$ cat config.mk
export PLATFORM = asap7
export DESIGN_NAME = vec_feature_serializer_flat
export DESIGN_NICKNAME = d
export VERILOG_FILES = /design/src/rtl/vec_feature_if.sv /design/src/rtl/vec_feature_serializer.sv /design/src/flat_wrapper.sv
export SDC_FILE = /design/constraint.sdc
export NUM_CORES = 1
export LEC_CHECK = 0
export ABC_AREA = 1
export BUFFER_PORTS_ARGS = -buffer_cell BUFx2_ASAP7_75t_R
export CORE_ASPECT_RATIO = 0.5
export CORE_MARGIN = 2
export CORE_UTILIZATION = 40
export CORNER = TC
export CTS_BUF_LIST = BUFx8_ASAP7_75t_R
export DETAILED_ROUTE_END_ITERATION = 10
export GPL_ROUTABILITY_DRIVEN = 0
export SYNTH_ARGS = -nofsm -noshare
export SYNTH_HDL_FRONTEND = slang
export SYNTH_SLANG_ARGS = --single-unit
$ cat constraint.sdc
# times in ps, capacitances in fF
create_clock -name clk -period 1130 [get_ports clk]
set_clock_uncertainty 10 [all_clocks]
set_input_delay 56.5 -clock clk [delete_from_list [all_inputs] [get_ports clk]]
set_output_delay 56.5 -clock clk [all_outputs]
set_load 2 [all_outputs]
$ cat src/rtl/vec_feature_if.sv
// vec_feature_if: vector capture inputs plus byte-stream valid/ready output bundle
interface vec_feature_if #(parameter int ELEM_W = 8, parameter int N_ELEM = 20);
  logic [ELEM_W*N_ELEM-1:0] vec_feature;
  logic                     vec_feature_v;
  logic [1:0]               vec_mode;
  logic [7:0]               n_pkt;
  logic [ELEM_W-1:0]        out_data;
  logic                     out_valid;
  logic                     out_ready;
  logic                     out_last;
  logic [4:0]               out_idx;
  modport master (output vec_feature, vec_feature_v, vec_mode, n_pkt, out_ready,
                  input  out_data, out_valid, out_last, out_idx);
  modport slave  (input  vec_feature, vec_feature_v, vec_mode, n_pkt, out_ready,
                  output out_data, out_valid, out_last, out_idx);
endinterface

$ cat src/rtl/vec_feature_serializer.sv
// vec_feature_serializer: buffers up to two captured vectors and streams their elements one byte per beat
module vec_feature_serializer #(
  parameter int ELEM_W    = 8,
  parameter int N_ELEM    = 20,
  parameter int HALF_ELEM = 10
) (
  input  logic        clk,
  input  logic        rst,
  vec_feature_if.slave vf,
  output logic        busy,
  output logic        ovf_err,
  output logic [7:0]  drop_cnt
);
  localparam int VW = ELEM_W*N_ELEM;
  typedef enum logic {IDLE, STREAM} state_t;
  state_t state, state_n;
  logic [VW-1:0] vec_q [2];
  logic [4:0]    len_q [2];
  logic          rd, wr;
  logic [1:0]    cnt, cnt_n;
  logic [4:0]    idx, len_c;
  logic          cap, beat, last, pop, push, drop;
  always_comb begin
    len_c = vf.vec_mode == 2'b11 ? (vf.n_pkt > 8'(HALF_ELEM) ? 5'(HALF_ELEM) : vf.n_pkt[4:0])
                                 : (vf.n_pkt > 8'(N_ELEM) ? 5'(N_ELEM) : vf.n_pkt[4:0]);
    cap   = vf.vec_feature_v & |vf.vec_mode & |vf.n_pkt;
    beat  = vf.out_valid & vf.out_ready;
    last  = idx == len_q[rd] - 5'd1;
    pop   = beat & last;
    // a full buffer still accepts when the head drains in the same cycle
    push  = cap & (cnt != 2'd2 | pop);
    drop  = cap & ~push;
    cnt_n = 2'(cnt + {1'b0, push} - {1'b0, pop});
  end
  always_ff @(posedge clk) begin
    if (rst) begin
      state    <= IDLE;
      cnt      <= '0;
      rd       <= 1'b0;
      wr       <= 1'b0;
      idx      <= '0;
      ovf_err  <= 1'b0;
      drop_cnt <= '0;
    end else begin
      state <= state_n;
      cnt   <= cnt_n;
      if (push) begin
        vec_q[wr] <= vf.vec_feature;
        len_q[wr] <= len_c;
        wr        <= ~wr;
      end
      if (pop) rd <= ~rd;
      if (beat) idx <= last ? 5'd0 : idx + 5'd1;
      if (drop) begin
        ovf_err  <= 1'b1;
        drop_cnt <= drop_cnt + {7'd0, drop_cnt != 8'hFF};
      end
    end
  end
  always_comb state_n = cnt_n != 2'd0 ? STREAM : IDLE;
  always_comb begin
    vf.out_valid = state == STREAM;
    vf.out_data  = vf.out_valid ? vec_q[rd][idx*ELEM_W +: ELEM_W] : '0;
    vf.out_last  = vf.out_valid & last;
    vf.out_idx   = vf.out_valid ? idx : 5'd0;
    busy         = cnt != 2'd0;
  end
endmodule

$ cat src/flat_wrapper.sv
// flat-port wrapper written by rule: the top's interface ports become plain ports
module vec_feature_serializer_flat 
#(
  parameter int ELEM_W    = 8,
  parameter int N_ELEM    = 20,
  parameter int HALF_ELEM = 10
)
  (clk, rst, busy, ovf_err, drop_cnt, vf_vec_feature, vf_vec_feature_v, vf_vec_mode, vf_n_pkt, vf_out_ready, vf_out_data, vf_out_valid, vf_out_last, vf_out_idx);
  vec_feature_if #(.ELEM_W(ELEM_W), .N_ELEM(N_ELEM)) vf_i ();
  input  logic clk;
  input  logic rst;
  output logic busy;
  output logic ovf_err;
  output logic [7:0] drop_cnt;
  input wire logic [$bits(vf_i.vec_feature)-1:0] vf_vec_feature;
  input wire logic [$bits(vf_i.vec_feature_v)-1:0] vf_vec_feature_v;
  input wire logic [$bits(vf_i.vec_mode)-1:0] vf_vec_mode;
  input wire logic [$bits(vf_i.n_pkt)-1:0] vf_n_pkt;
  input wire logic [$bits(vf_i.out_ready)-1:0] vf_out_ready;
  output wire logic [$bits(vf_i.out_data)-1:0] vf_out_data;
  output wire logic [$bits(vf_i.out_valid)-1:0] vf_out_valid;
  output wire logic [$bits(vf_i.out_last)-1:0] vf_out_last;
  output wire logic [$bits(vf_i.out_idx)-1:0] vf_out_idx;
  assign vf_i.vec_feature = vf_vec_feature;
  assign vf_i.vec_feature_v = vf_vec_feature_v;
  assign vf_i.vec_mode = vf_vec_mode;
  assign vf_i.n_pkt = vf_n_pkt;
  assign vf_i.out_ready = vf_out_ready;
  assign vf_out_data = vf_i.out_data;
  assign vf_out_valid = vf_i.out_valid;
  assign vf_out_last = vf_i.out_last;
  assign vf_out_idx = vf_i.out_idx;
  vec_feature_serializer #(.ELEM_W(ELEM_W), .N_ELEM(N_ELEM), .HALF_ELEM(HALF_ELEM)) u_core (.clk(clk), .rst(rst), .vf(vf_i), .busy(busy), .ovf_err(ovf_err), .drop_cnt(drop_cnt));
endmodule
Yosys cells after proc, flatten, opt, wreduce, memory -nomap -nowiden
Memory sizes are Yosys's and may differ from the RTL's. A register that Yosys moved wholly into a read port is not among the register bits. Cells that the tools add are included.

Bits of input ports: 174. Register bits: 19. RAM bits: 330. Memories: 2. Word-level logic and storage cells: 50.

Bitwise gates (word level): 11. $add $sub $neg: 5. Shift-type cells: 1. Reduce and logical (&&, ||, !) cells: 4. Order comparisons: 2. Mux-type cells: 14. Equality and inequality tests: 4.

Memories: u_core.vec_q (depth 2, bits a word 160, rd ports 1, clocked after Yosys merged registers in 1, wr ports 1, RTL line vec_feature_serializer.sv:17) `logic [VW-1:0] vec_q [2];`; u_core.len_q (depth 2, bits a word 5, rd ports 1, clocked after Yosys merged registers in 1, wr ports 1, RTL line vec_feature_serializer.sv:18) `logic [4:0] len_q [2];`.

Operator list (count): 160-bit by 9-bit variable part select with 8-bit output (1); 5-bit 2-to-1 mux (5); 8-bit by 1-bit adder with 8-bit output (1); 8-bit by 4-bit greater-than comparator with 1-bit output (second input constant) (1); 8-bit by 5-bit greater-than comparator with 1-bit output (second input constant) (1); 1-bit 2-to-1 mux (8); 8-bit 2-to-1 mux (1); 8-bit != test (second input constant) (1); 8-bit OR reduction (1); 1-bit AND (7); 5-bit by 1-bit adder with 5-bit output (second input constant) (1); 5-bit == test (1); 5-bit by 1-bit subtractor with 5-bit output (second input constant) (1); 2-bit nonzero test (2); 1-bit inverter (3); 2-bit by 1-bit adder with 2-bit output (1); 2-bit == test (second input constant) (1); 2-bit != test (second input constant) (1); 2-bit OR reduction (1); 2-bit by 1-bit subtractor with 2-bit output (1); 1-bit bitwise OR (1).

Depth between registers and ports, before layout
Gate-level depths: netlist of the first run.

Depth after elaboration: 9. Gate-level depth with buffers: 17.

Least setup slack after synthesis of the first run
Ideal clock, no wire load.

Path type: reg-to-reg. From: register (tool-made name). To: memory u_core.vec_q[1][67] (netlist bit). Stages on the path, launching flop included: 16. Data required time: 1098.7 ps. Setup slack: 724.0 ps. Data arrival time: 374.8 ps. Period minus slack after synthesis: 406.0 ps. Cell sequence: DFFHQNx1 -> BUFx6f -> BUFx12f -> NAND2x1 -> NAND2x1 -> NOR3x1 -> AOI21x1 -> NAND2x1 -> NAND2x1 -> NOR3x2 -> OAI21x1 -> INVx3 -> BUFx3 -> BUFx2 -> AO21x1 -> OAI21x1.

RTL lines (RTL line): end, declared (vec_feature_serializer.sv:17).

==> results.md, run 1 <==
- GRT overflow: 0
- Chip height: about 22 um
- Hold bufs inserted after CTS: 223
- Synth Area per Inst: 0.123 um2
- Most instantiated flip-flop cell in the synthesis netlist: DFFHQNx1_ASAP7_75t_R
- CTS tree: done
- Finished Layout Cells: about 2600
- Element type at the critical path end: register
- Startpoint class of the critical path: register
- Total Neg Setup Slack: 0 ps
- Final hold violation count: 0
- Ys Warns: 1
- Post-route DRC violation count: 0
- Post-synthesis sequential area ratio: 0.395
- Number of buffers on the longest clock path: 3
- Unique cell type count in the Yosys netlist: 31
- Vias in the first global route: 18000
- Via density per instance: approximately 7.3
- Sum of net half-perimeters after detailed placement: 4.03 mm
- Fraction of power consumed by sequential logic: 0.483
- Share of async-settable or async-resettable flops after synthesis: 0
- Number of nets still failing antenna checks after routing: 0
- Slowest stage cell, crit path: DFFHQNx3_ASAP7_75t_R
- Vias: 19100
- Most repeated library cell on the critical path: NAND2x1_ASAP7_75t_R
- Largest net degree at the start of global routing: approximately 120
- Worst EP required: 1187 ps
- Pre-antenna DRT Iters: 4
- H-tree levels: 2
- Worst max-slew margin expressed relative to the limit: 0.0160
- Number of buffers created by CTS: 40
- Leak Pwr: between 200 and 250 nW
- Final routed wirelength across all metal layers: 6.24 mm
- Core occupancy in the finished layout: 0.463
- Net switching share of the total power: 0.304
- Status: finished, final reports clean
- Gate count of the mapped netlist: 2104
- Number of rows created at floorplan: 65
- Post-cts sizing count: 0
- Power Density: approximately 4400 nW/um2
- Unrepaired setup endpoints after global routing: no
- Mean routed wirelength per cell: between 2 and 2.5 um
- Highest fanout seen on the critical path: 82
- Clk Tree Root Cell: BUFx8_ASAP7_75t_R
- Period Utilization, post-route: 0.736
- Diode count: 0
- Switching pwr: 388 uW
- Post-synthesis net count: ~2300
- Clock network fraction of design power: 0.217
- Total of buffers placed on input and output ports: roughly 200
- Final nets: 2592
- Post-CTS setup repair buffer count: 0
- Worst min-delay path class: in -> reg
- Biggest cell delay along the critical path: 137 ps
- Achievable frequency: 1.20 GHz
- Area added between synthesis and finish: 12.8%
- Cell-by-cell listing of the critical path: INVx5 -> NOR2x1 -> OAI21x1 -> AOI21x1 -> INVx1 -> NAND2x1 -> NAND2x1 -> NAND2x1 -> NOR3x2 -> OAI21x1 -> INVx5 -> NAND2x2 -> BUFx6f -> NAND2x1 -> OAI21x1
- Final critical delay including setup and external delays: 832 ps
- First-pass GRT wire length: 9.60 mm
- Number of top-level design ports: 199
- Synthesized area: 258 um2
- Global Route Usage Sum: 0.0837
- Initial core utilization: 0.411
- Worst skew pair latency: 85 ps
- Setup-violating endpoint count in the final report: 0
- Type of the setup path with the least slack: reg -> reg
- Clock transition at path regs: 16 ps
- Max-cap violation count: 0
- Arrival time reported for the critical path endpoint: 889 ps
- Seq cells post-synth: 350
- Proportion of layout cells with a drive suffix above 1: 0.249
- Number of cells in the design after placement: 2316
- Core Footprint: about 630 um2
- Die span in x: 39.9 um
- Slew @ Worst Pin: 315 ps
- Total clock sinks: 350
- Maximum vdd drop: 1.24 mV
- P_int: 890 uW
- Violation count after the first detailed-routing iteration: 373
- Power share of the combinational group: 0.300
- Total Die Area: 878 um2
- Slew Limit Fails: 0
-- area by class of cell --
type / count / area, um2
multi-input cells: 1291 / 129
inverters: 293 / 13.0
well taps: 163 / 4.75
repair buffers: 442 / 33.1
flip-flops and latches: 350 / 102
clock inverters: 24 / 1.11
clock buffers: 48 / 8.40
fillers: 3344 / 338
-- per-layer routing --
layer | routed length, um | GRT usage | vias to the layer above | share of wire
M7 | 0 | 0 | - | 0
M6 | 0 | 0 | 0 | 0
M5 | 304 | 0.0242 | 0 | 0.049
M4 | 382 | 0.0141 | 253 | 0.061
M3 | 3090 | 0.176 | 824 | 0.50
M2 | 2460 | 0.189 | 10500 | 0.39
M1 | - | - | 7594 | -
-- registers in the layout (all words and copies together), names as in the netlist, named ones only --
signal	count
u_core.vec_q	320
u_core.cnt	2
u_core.idx	5
u_core.drop_cnt	8
u_core.ovf_err	1
u_core.wr	1
u_core.len_q	10
u_core.vf.out_valid	1
u_core.rd	1
-- worst paths after layout --
| check | slack (ps) | startpoint | cells after the start | to |
|---|---|---|---|---|
| worst max register to register | 298 | register | 15 | u_core.vec_q[1][61]$_DFFE_PP_ |
| worst min-delay path | 4 | vf_vec_feature[83] | 4 | u_core.vec_q[1][83]$_DFFE_PP_ |
| worst max-delay path | 298 | register | 15 | u_core.vec_q[1][61]$_DFFE_PP_ |
| worst min register to register | 44 | u_core.drop_cnt[7]$_SDFFE_PP0P_ | 1 | u_core.drop_cnt[7]$_SDFFE_PP0P_ |
-- placed cells by master, fill, tap and decap left out, types with 15 or more instances in the layout --
master                  n
AO32x1_ASAP7_75t_R     19
AO21x1_ASAP7_75t_R    429
OR4x1_ASAP7_75t_R      16
OA21x2_ASAP7_75t_R     89
DFFHQNx1_ASAP7_75t_R  348
OAI21x1_ASAP7_75t_R   361
AOI21x1_ASAP7_75t_R    59
AND3x1_ASAP7_75t_R     15
BUFx2_ASAP7_75t_R     421
BUFx8_ASAP7_75t_R      48
INVx1_ASAP7_75t_R     311
NOR2x1_ASAP7_75t_R     56
NAND2x1_ASAP7_75t_R   197
-- worst max-delay path: cells and delay by family (launching register included) --
kind                   cells  cell delay [ps]
AND/OR/NAND/NOR            7              259
buffers and inverters      4              214
flip-flops                 1              137
AO/OA/AOI/OAI              4               90
-- Yosys cell counts (all sizes together), types with 3 or more instances --
cell type / number / area share
AND2: 11 / 0.0037
AND3: 15 / 0.0051
AO21: 429 / 0.15
AO32: 19 / 0.0086
AOI21: 59 / 0.027
BUF: 170 / 0.056
DFFHQN: 350 / 0.39
INV: 293 / 0.050
NAND2: 200 / 0.068
NAND3: 4 / 0.0030
NOR2: 56 / 0.019
NOR3: 3 / 0.0024
OA21: 89 / 0.035
OA211: 4 / 0.0018
OAI21: 361 / 0.16
OAI22: 6 / 0.0034
OR3: 13 / 0.0044
OR4: 16 / 0.0063
-- stage by stage --
step                total power [mW]  hold WS [ps]  area, um2  setup WS [ps]
finish                          1.28          4.19        291            298
global route                    1.32         0.209        291            275
CTS                             1.28        0.0352        291            338
detailed placement              1.00          44.0        266            341
global placement               0.997          43.7        266            339
floorplan                      0.959          42.0        258            724
-- power groups by stage --
| stage | Clock, mW | Combinational, mW | Sequential (mW) |
|---|---|---|---|
| 2_1_floorplan | 0 | 0.337 | 0.622 |
| 3_3_place_gp | 0 | 0.367 | 0.630 |
| 3_5_place_dp | 0 | 0.369 | 0.631 |
| 4_1_cts | 0.281 | 0.384 | 0.618 |
| 5_1_grt | 0.293 | 0.404 | 0.624 |
| 6_report | 0.277 | 0.383 | 0.618 |
-- kinds of logic after synthesis --
group | Yosys count | synth area share
AO/OA/AOI/OAI | 971 | 0.386
AND/OR/NAND/NOR | 318 | 0.112
buffers and inverters | 463 | 0.105
XOR/XNOR | 2 | 0.00124
flip-flops | 350 | 0.395
Power figures use the tool's default switching activity.
==> run 2: changes to the inputs <==
- clock period: 1130 -> 695 ps (I/O delays scaled with it)
==> run 2 against run 1 <==
Net effect:
- the run now ends with hold timing, slew limit unresolved
- sequential share of layout area decreased by 2.3 points
- count of clock-buffer cells in the layout increased by 1
- global-route usage increased by 0.32 points
- first-iteration DRC count rose by 5.9%
- clock power grew 64%
- non-clock buffer count increased by 270
- combinational power grew 71%
- register-to-register slack worse by 270 ps
- critical path type is now reg -> out
- critical endpoint is now vf_out_data[6]
==> results.md, run 2 (synthesis gave the netlist of run 1 again) <==
- Highest fanout seen on the critical path: 60 (was 82)
- Violation count after the first detailed-routing iteration: 395 (was 373)
- Pre-antenna DRT Iters: 4 (unchanged)
- Minimum hold slack: -0.546 ps (was 4.19 ps)
- Achievable frequency: 1.51 GHz
- Hold worst-path end: u_core.len_q[0][0]$_DFFE_PP_ (was u_core.vec_q[1][83]$_DFFE_PP_)
- Number of buffers created by CTS: 39 (was 40)
- Die span in x: 39.9 um (unchanged)
- Source of the worst hold timing path: vf_vec_mode[1] (was vf_vec_feature[83])
- Final nets: 2861 (was 2592)
- Number of top-level design ports: 199 (unchanged)
- Most common cell after layout, fill and taps aside: BUFx2_ASAP7_75t_R (was AO21x1_ASAP7_75t_R)
- FF+latch area: 102 um2 (unchanged)
- Element type at the critical path end: output port (was register)
- Post-cts sizing count: 0 (unchanged)
- Worst path top cell family by delay: buffers and inverters (was simple AND/OR/NAND/NOR gates)
- Vias: 20500 (was 19100)
- Endpoint of the most critical register-to-register path: u_core.vec_q[0][58]$_DFFE_PP_ (was u_core.vec_q[1][61]$_DFFE_PP_)
- CTS tree: done (unchanged)
- Leak Pwr: 262 nW (was 240 nW)
- Area added between synthesis and finish: 20.6% (was 12.8%)
- Number of nets still failing antenna checks after routing: 0 (unchanged)
- Biggest cell delay along the critical path: 104 ps (was 137 ps)
- Leading cell types in the layout, fill and taps excluded: 683 x BUFx2_ASAP7_75t_R, 429 x AO21x1_ASAP7_75t_R, 361 x OAI21x1_ASAP7_75t_R (was 429 x AO21x1_ASAP7_75t_R, 421 x BUFx2_ASAP7_75t_R, 361 x OAI21x1_ASAP7_75t_R)
- Post-route DRC violation count: 0 (unchanged)
- Arrival time reported for the critical path endpoint: 618 ps (was 889 ps)
- Cell-by-cell listing of the critical path: BUFx3 -> BUFx3 -> AO21x1 -> AO21x1 -> AOI21x1 -> OR4x1 -> AND3x1 -> OAI21x1 -> AOI21x1 -> BUFx2 (was INVx5 -> NOR2x1 -> OAI21x1 -> AOI21x1 -> INVx1 -> NAND2x1 -> NAND2x1 -> NAND2x1 -> NOR3x2 -> OAI21x1 -> INVx5 -> NAND2x2 -> BUFx6f -> NAND2x1 -> OAI21x1)
- Clk Tree Root Cell: BUFx8_ASAP7_75t_R (unchanged)
- Total Neg Setup Slack: 0 ps (unchanged)
- Number of rows created at floorplan: 65 (unchanged)
- Via density per instance: 7.12 (was 7.33)
- Mean routed wirelength per cell: 2.25 um (was 2.39 um)
- Register ranked first by flip-flop count: u_core.vec_q (unchanged)
- Final routed wirelength across all metal layers: 6.47 mm (was 6.24 mm)
- Number of flip-flops under the largest register name: 320 (unchanged)
- Core occupancy in the finished layout: 0.496 (was 0.463)
- Setup-violating endpoint count in the final report: 0 (unchanged)
- Worst EP required: 650 ps (was 1187 ps)
- Total of buffers placed on input and output ports: 198 (unchanged)
- FF-to-FF path depth: 15 (unchanged)
- Initial core utilization: 0.411 (unchanged)
- Vias in the first global route: 19400 (was 18000)
- Final critical delay including setup and external delays: approximately 660 ps
- H-tree levels: 2 (unchanged)
- Cell depth of the worst min-delay path: 5 (was 4)
- Sum of net half-perimeters after detailed placement: 3.98 mm (was 4.03 mm)
- Clock transition at path regs: 15 ps (was 16 ps)
- Bufs and invs on worst path: 3 (was 4)
- Worst skew pair latency: 84 ps (was 85 ps)
- Maximum vdd drop: 1.80 mV (was 1.24 mV)
- Unrepaired setup endpoints after global routing: no (unchanged)
- Number of filler instances in the final layout: 3394 (was 3344)
- Largest net degree at the start of global routing: 123 (unchanged)
- Max-cap violation count: 0 (unchanged)
- Total Die Area: 878 um2 (unchanged)
- Startpoint class of the critical path: register (unchanged)
- Global Route Usage Sum: 0.0869 (was 0.0837)
- Core Footprint: 629 um2 (unchanged)
- Worst max-slew margin expressed relative to the limit: -0.0142 (was 0.0160)
- Slowest stage cell, crit path: BUFx3_ASAP7_75t_R (was DFFHQNx3_ASAP7_75t_R)
- Area of the multi-input gates: 129 um2 (unchanged)
- Slew @ Worst Pin: 325 ps (was 315 ps)
- Total clock sinks: 350 (unchanged)
- Slew Limit Fails: 17 (was 0)
- Final hold violation count: 2 (was 0)
- Period Utilization, post-route: 0.954
- Type of the setup path with the least slack: reg -> out (was reg -> reg)
- Reg2Reg Setup Slack: 32 ps (was 298 ps)
- Top Registers: u_core.vec_q (320), u_core.len_q (10), u_core.drop_cnt (8) (unchanged)
- Proportion of layout cells with a drive suffix above 1: 0.325 (was 0.249)
- GRT overflow: 0 (unchanged)
- First-pass GRT wire length: 10.0 mm (was 9.60 mm)
- Number of buffers on the longest clock path: 3 (unchanged)
- Diode count: 0 (unchanged)
- Status: finished with violations (was finished, final reports clean)
- Failing checks: hold timing, slew limit
- Chip height: 22.0 um (unchanged)
- Power Density: 6760 nW/um2 (was 4380 nW/um2)
- Worst min-delay path class: in -> reg (unchanged)
[run 2: cell types whose count changed in the layout (fill, tap and decap cells not counted), sizes merged]
| cell | change |
|---|---|
| BUF | +271 |
| INV | -9 |
[run 2: area by class of cell]
| cell class | instances | area share |
|---|---|---|
| repair buffers | 712 | 0.172 |
| clock inverters | 15 | 0.00238 |
| inverters | 293 | 0.0416 |
| multi-input cells | 1291 | 0.414 |
| flip-flops and latches | 350 | 0.327 |
| clock buffers | 49 | 0.0275 |
| well taps | 163 | 0.0152 |
[run 2: where the power goes]
part	total, mW	switching (mW)	internal, mW
Combinational	0.654	0.338	0.315
Sequential	1.00	0.0900	0.912
Clock	0.453	0.211	0.243
Total	2.11	0.639	1.47
[run 2: stage by stage]
| stage | total power [mW] | hold WS [ps] | worst slack (ps) | std cells | instance area, um2 |
|---|---|---|---|---|---|
| 2_1_floorplan | 1.56 | 34.1 | 289 | 2104 | 258 |
| 3_3_place_gp | 1.62 | 43.7 | 131 | 2324 | 267 |
| 3_5_place_dp | 1.63 | 43.9 | 128 | 2324 | 267 |
| 4_1_cts | 2.11 | -31.0 | 41.8 | 2867 | 311 |
| 5_1_grt | 2.18 | 0.606 | 11.4 | 2873 | 312 |
| 6_report | 2.11 | -0.546 | 31.9 | 2873 | 312 |
[run 2: worst max-delay path by stage]
| stage | from | endpoint | slack (ps) | cells after the start |
|---|---|---|---|---|
| 2_1_floorplan | register | u_core.vec_q[1][67]$_DFFE_PP_ | 289 | 15 |
| 3_3_place_gp | register | u_core.vec_q[0][63]$_DFFE_PP_ | 131 | 14 |
| 3_5_place_dp | register | u_core.vec_q[0][82]$_DFFE_PP_ | 128 | 14 |
| 4_1_cts | register | vf_out_data[6] | 42 | 10 |
| 5_1_grt | register | vf_out_data[6] | 11 | 10 |
| 6_report | register | vf_out_data[6] | 32 | 10 |
[run 2: worst min-delay path: stages]
cell and delay (ps):
BUFx2_ASAP7_75t_R 14, NAND2x1_ASAP7_75t_R 11, AOI21x1_ASAP7_75t_R 11, OR3x1_ASAP7_75t_R 23, OAI21x1_ASAP7_75t_R 11
[run 2: metal layers]
| layer | global-route usage | vias to the layer above | wire (um) |
|---|---|---|---|
| M1 | - | 8125 | - |
| M2 | 0.195 | 11200 | 2500 |
| M3 | 0.184 | 912 | 3220 |
| M4 | 0.0160 | 248 | 443 |
| M5 | 0.0241 | 2 | 296 |
| M6 | 0 | 0 | 5 |
| M7 | 0 | - | 0 |
[run 2: repair_timing]
action                    4_1_cts  5_1_grt
hold buffers                  479        6
hold endpoints to repair      339        8
setup buffers                   0        0
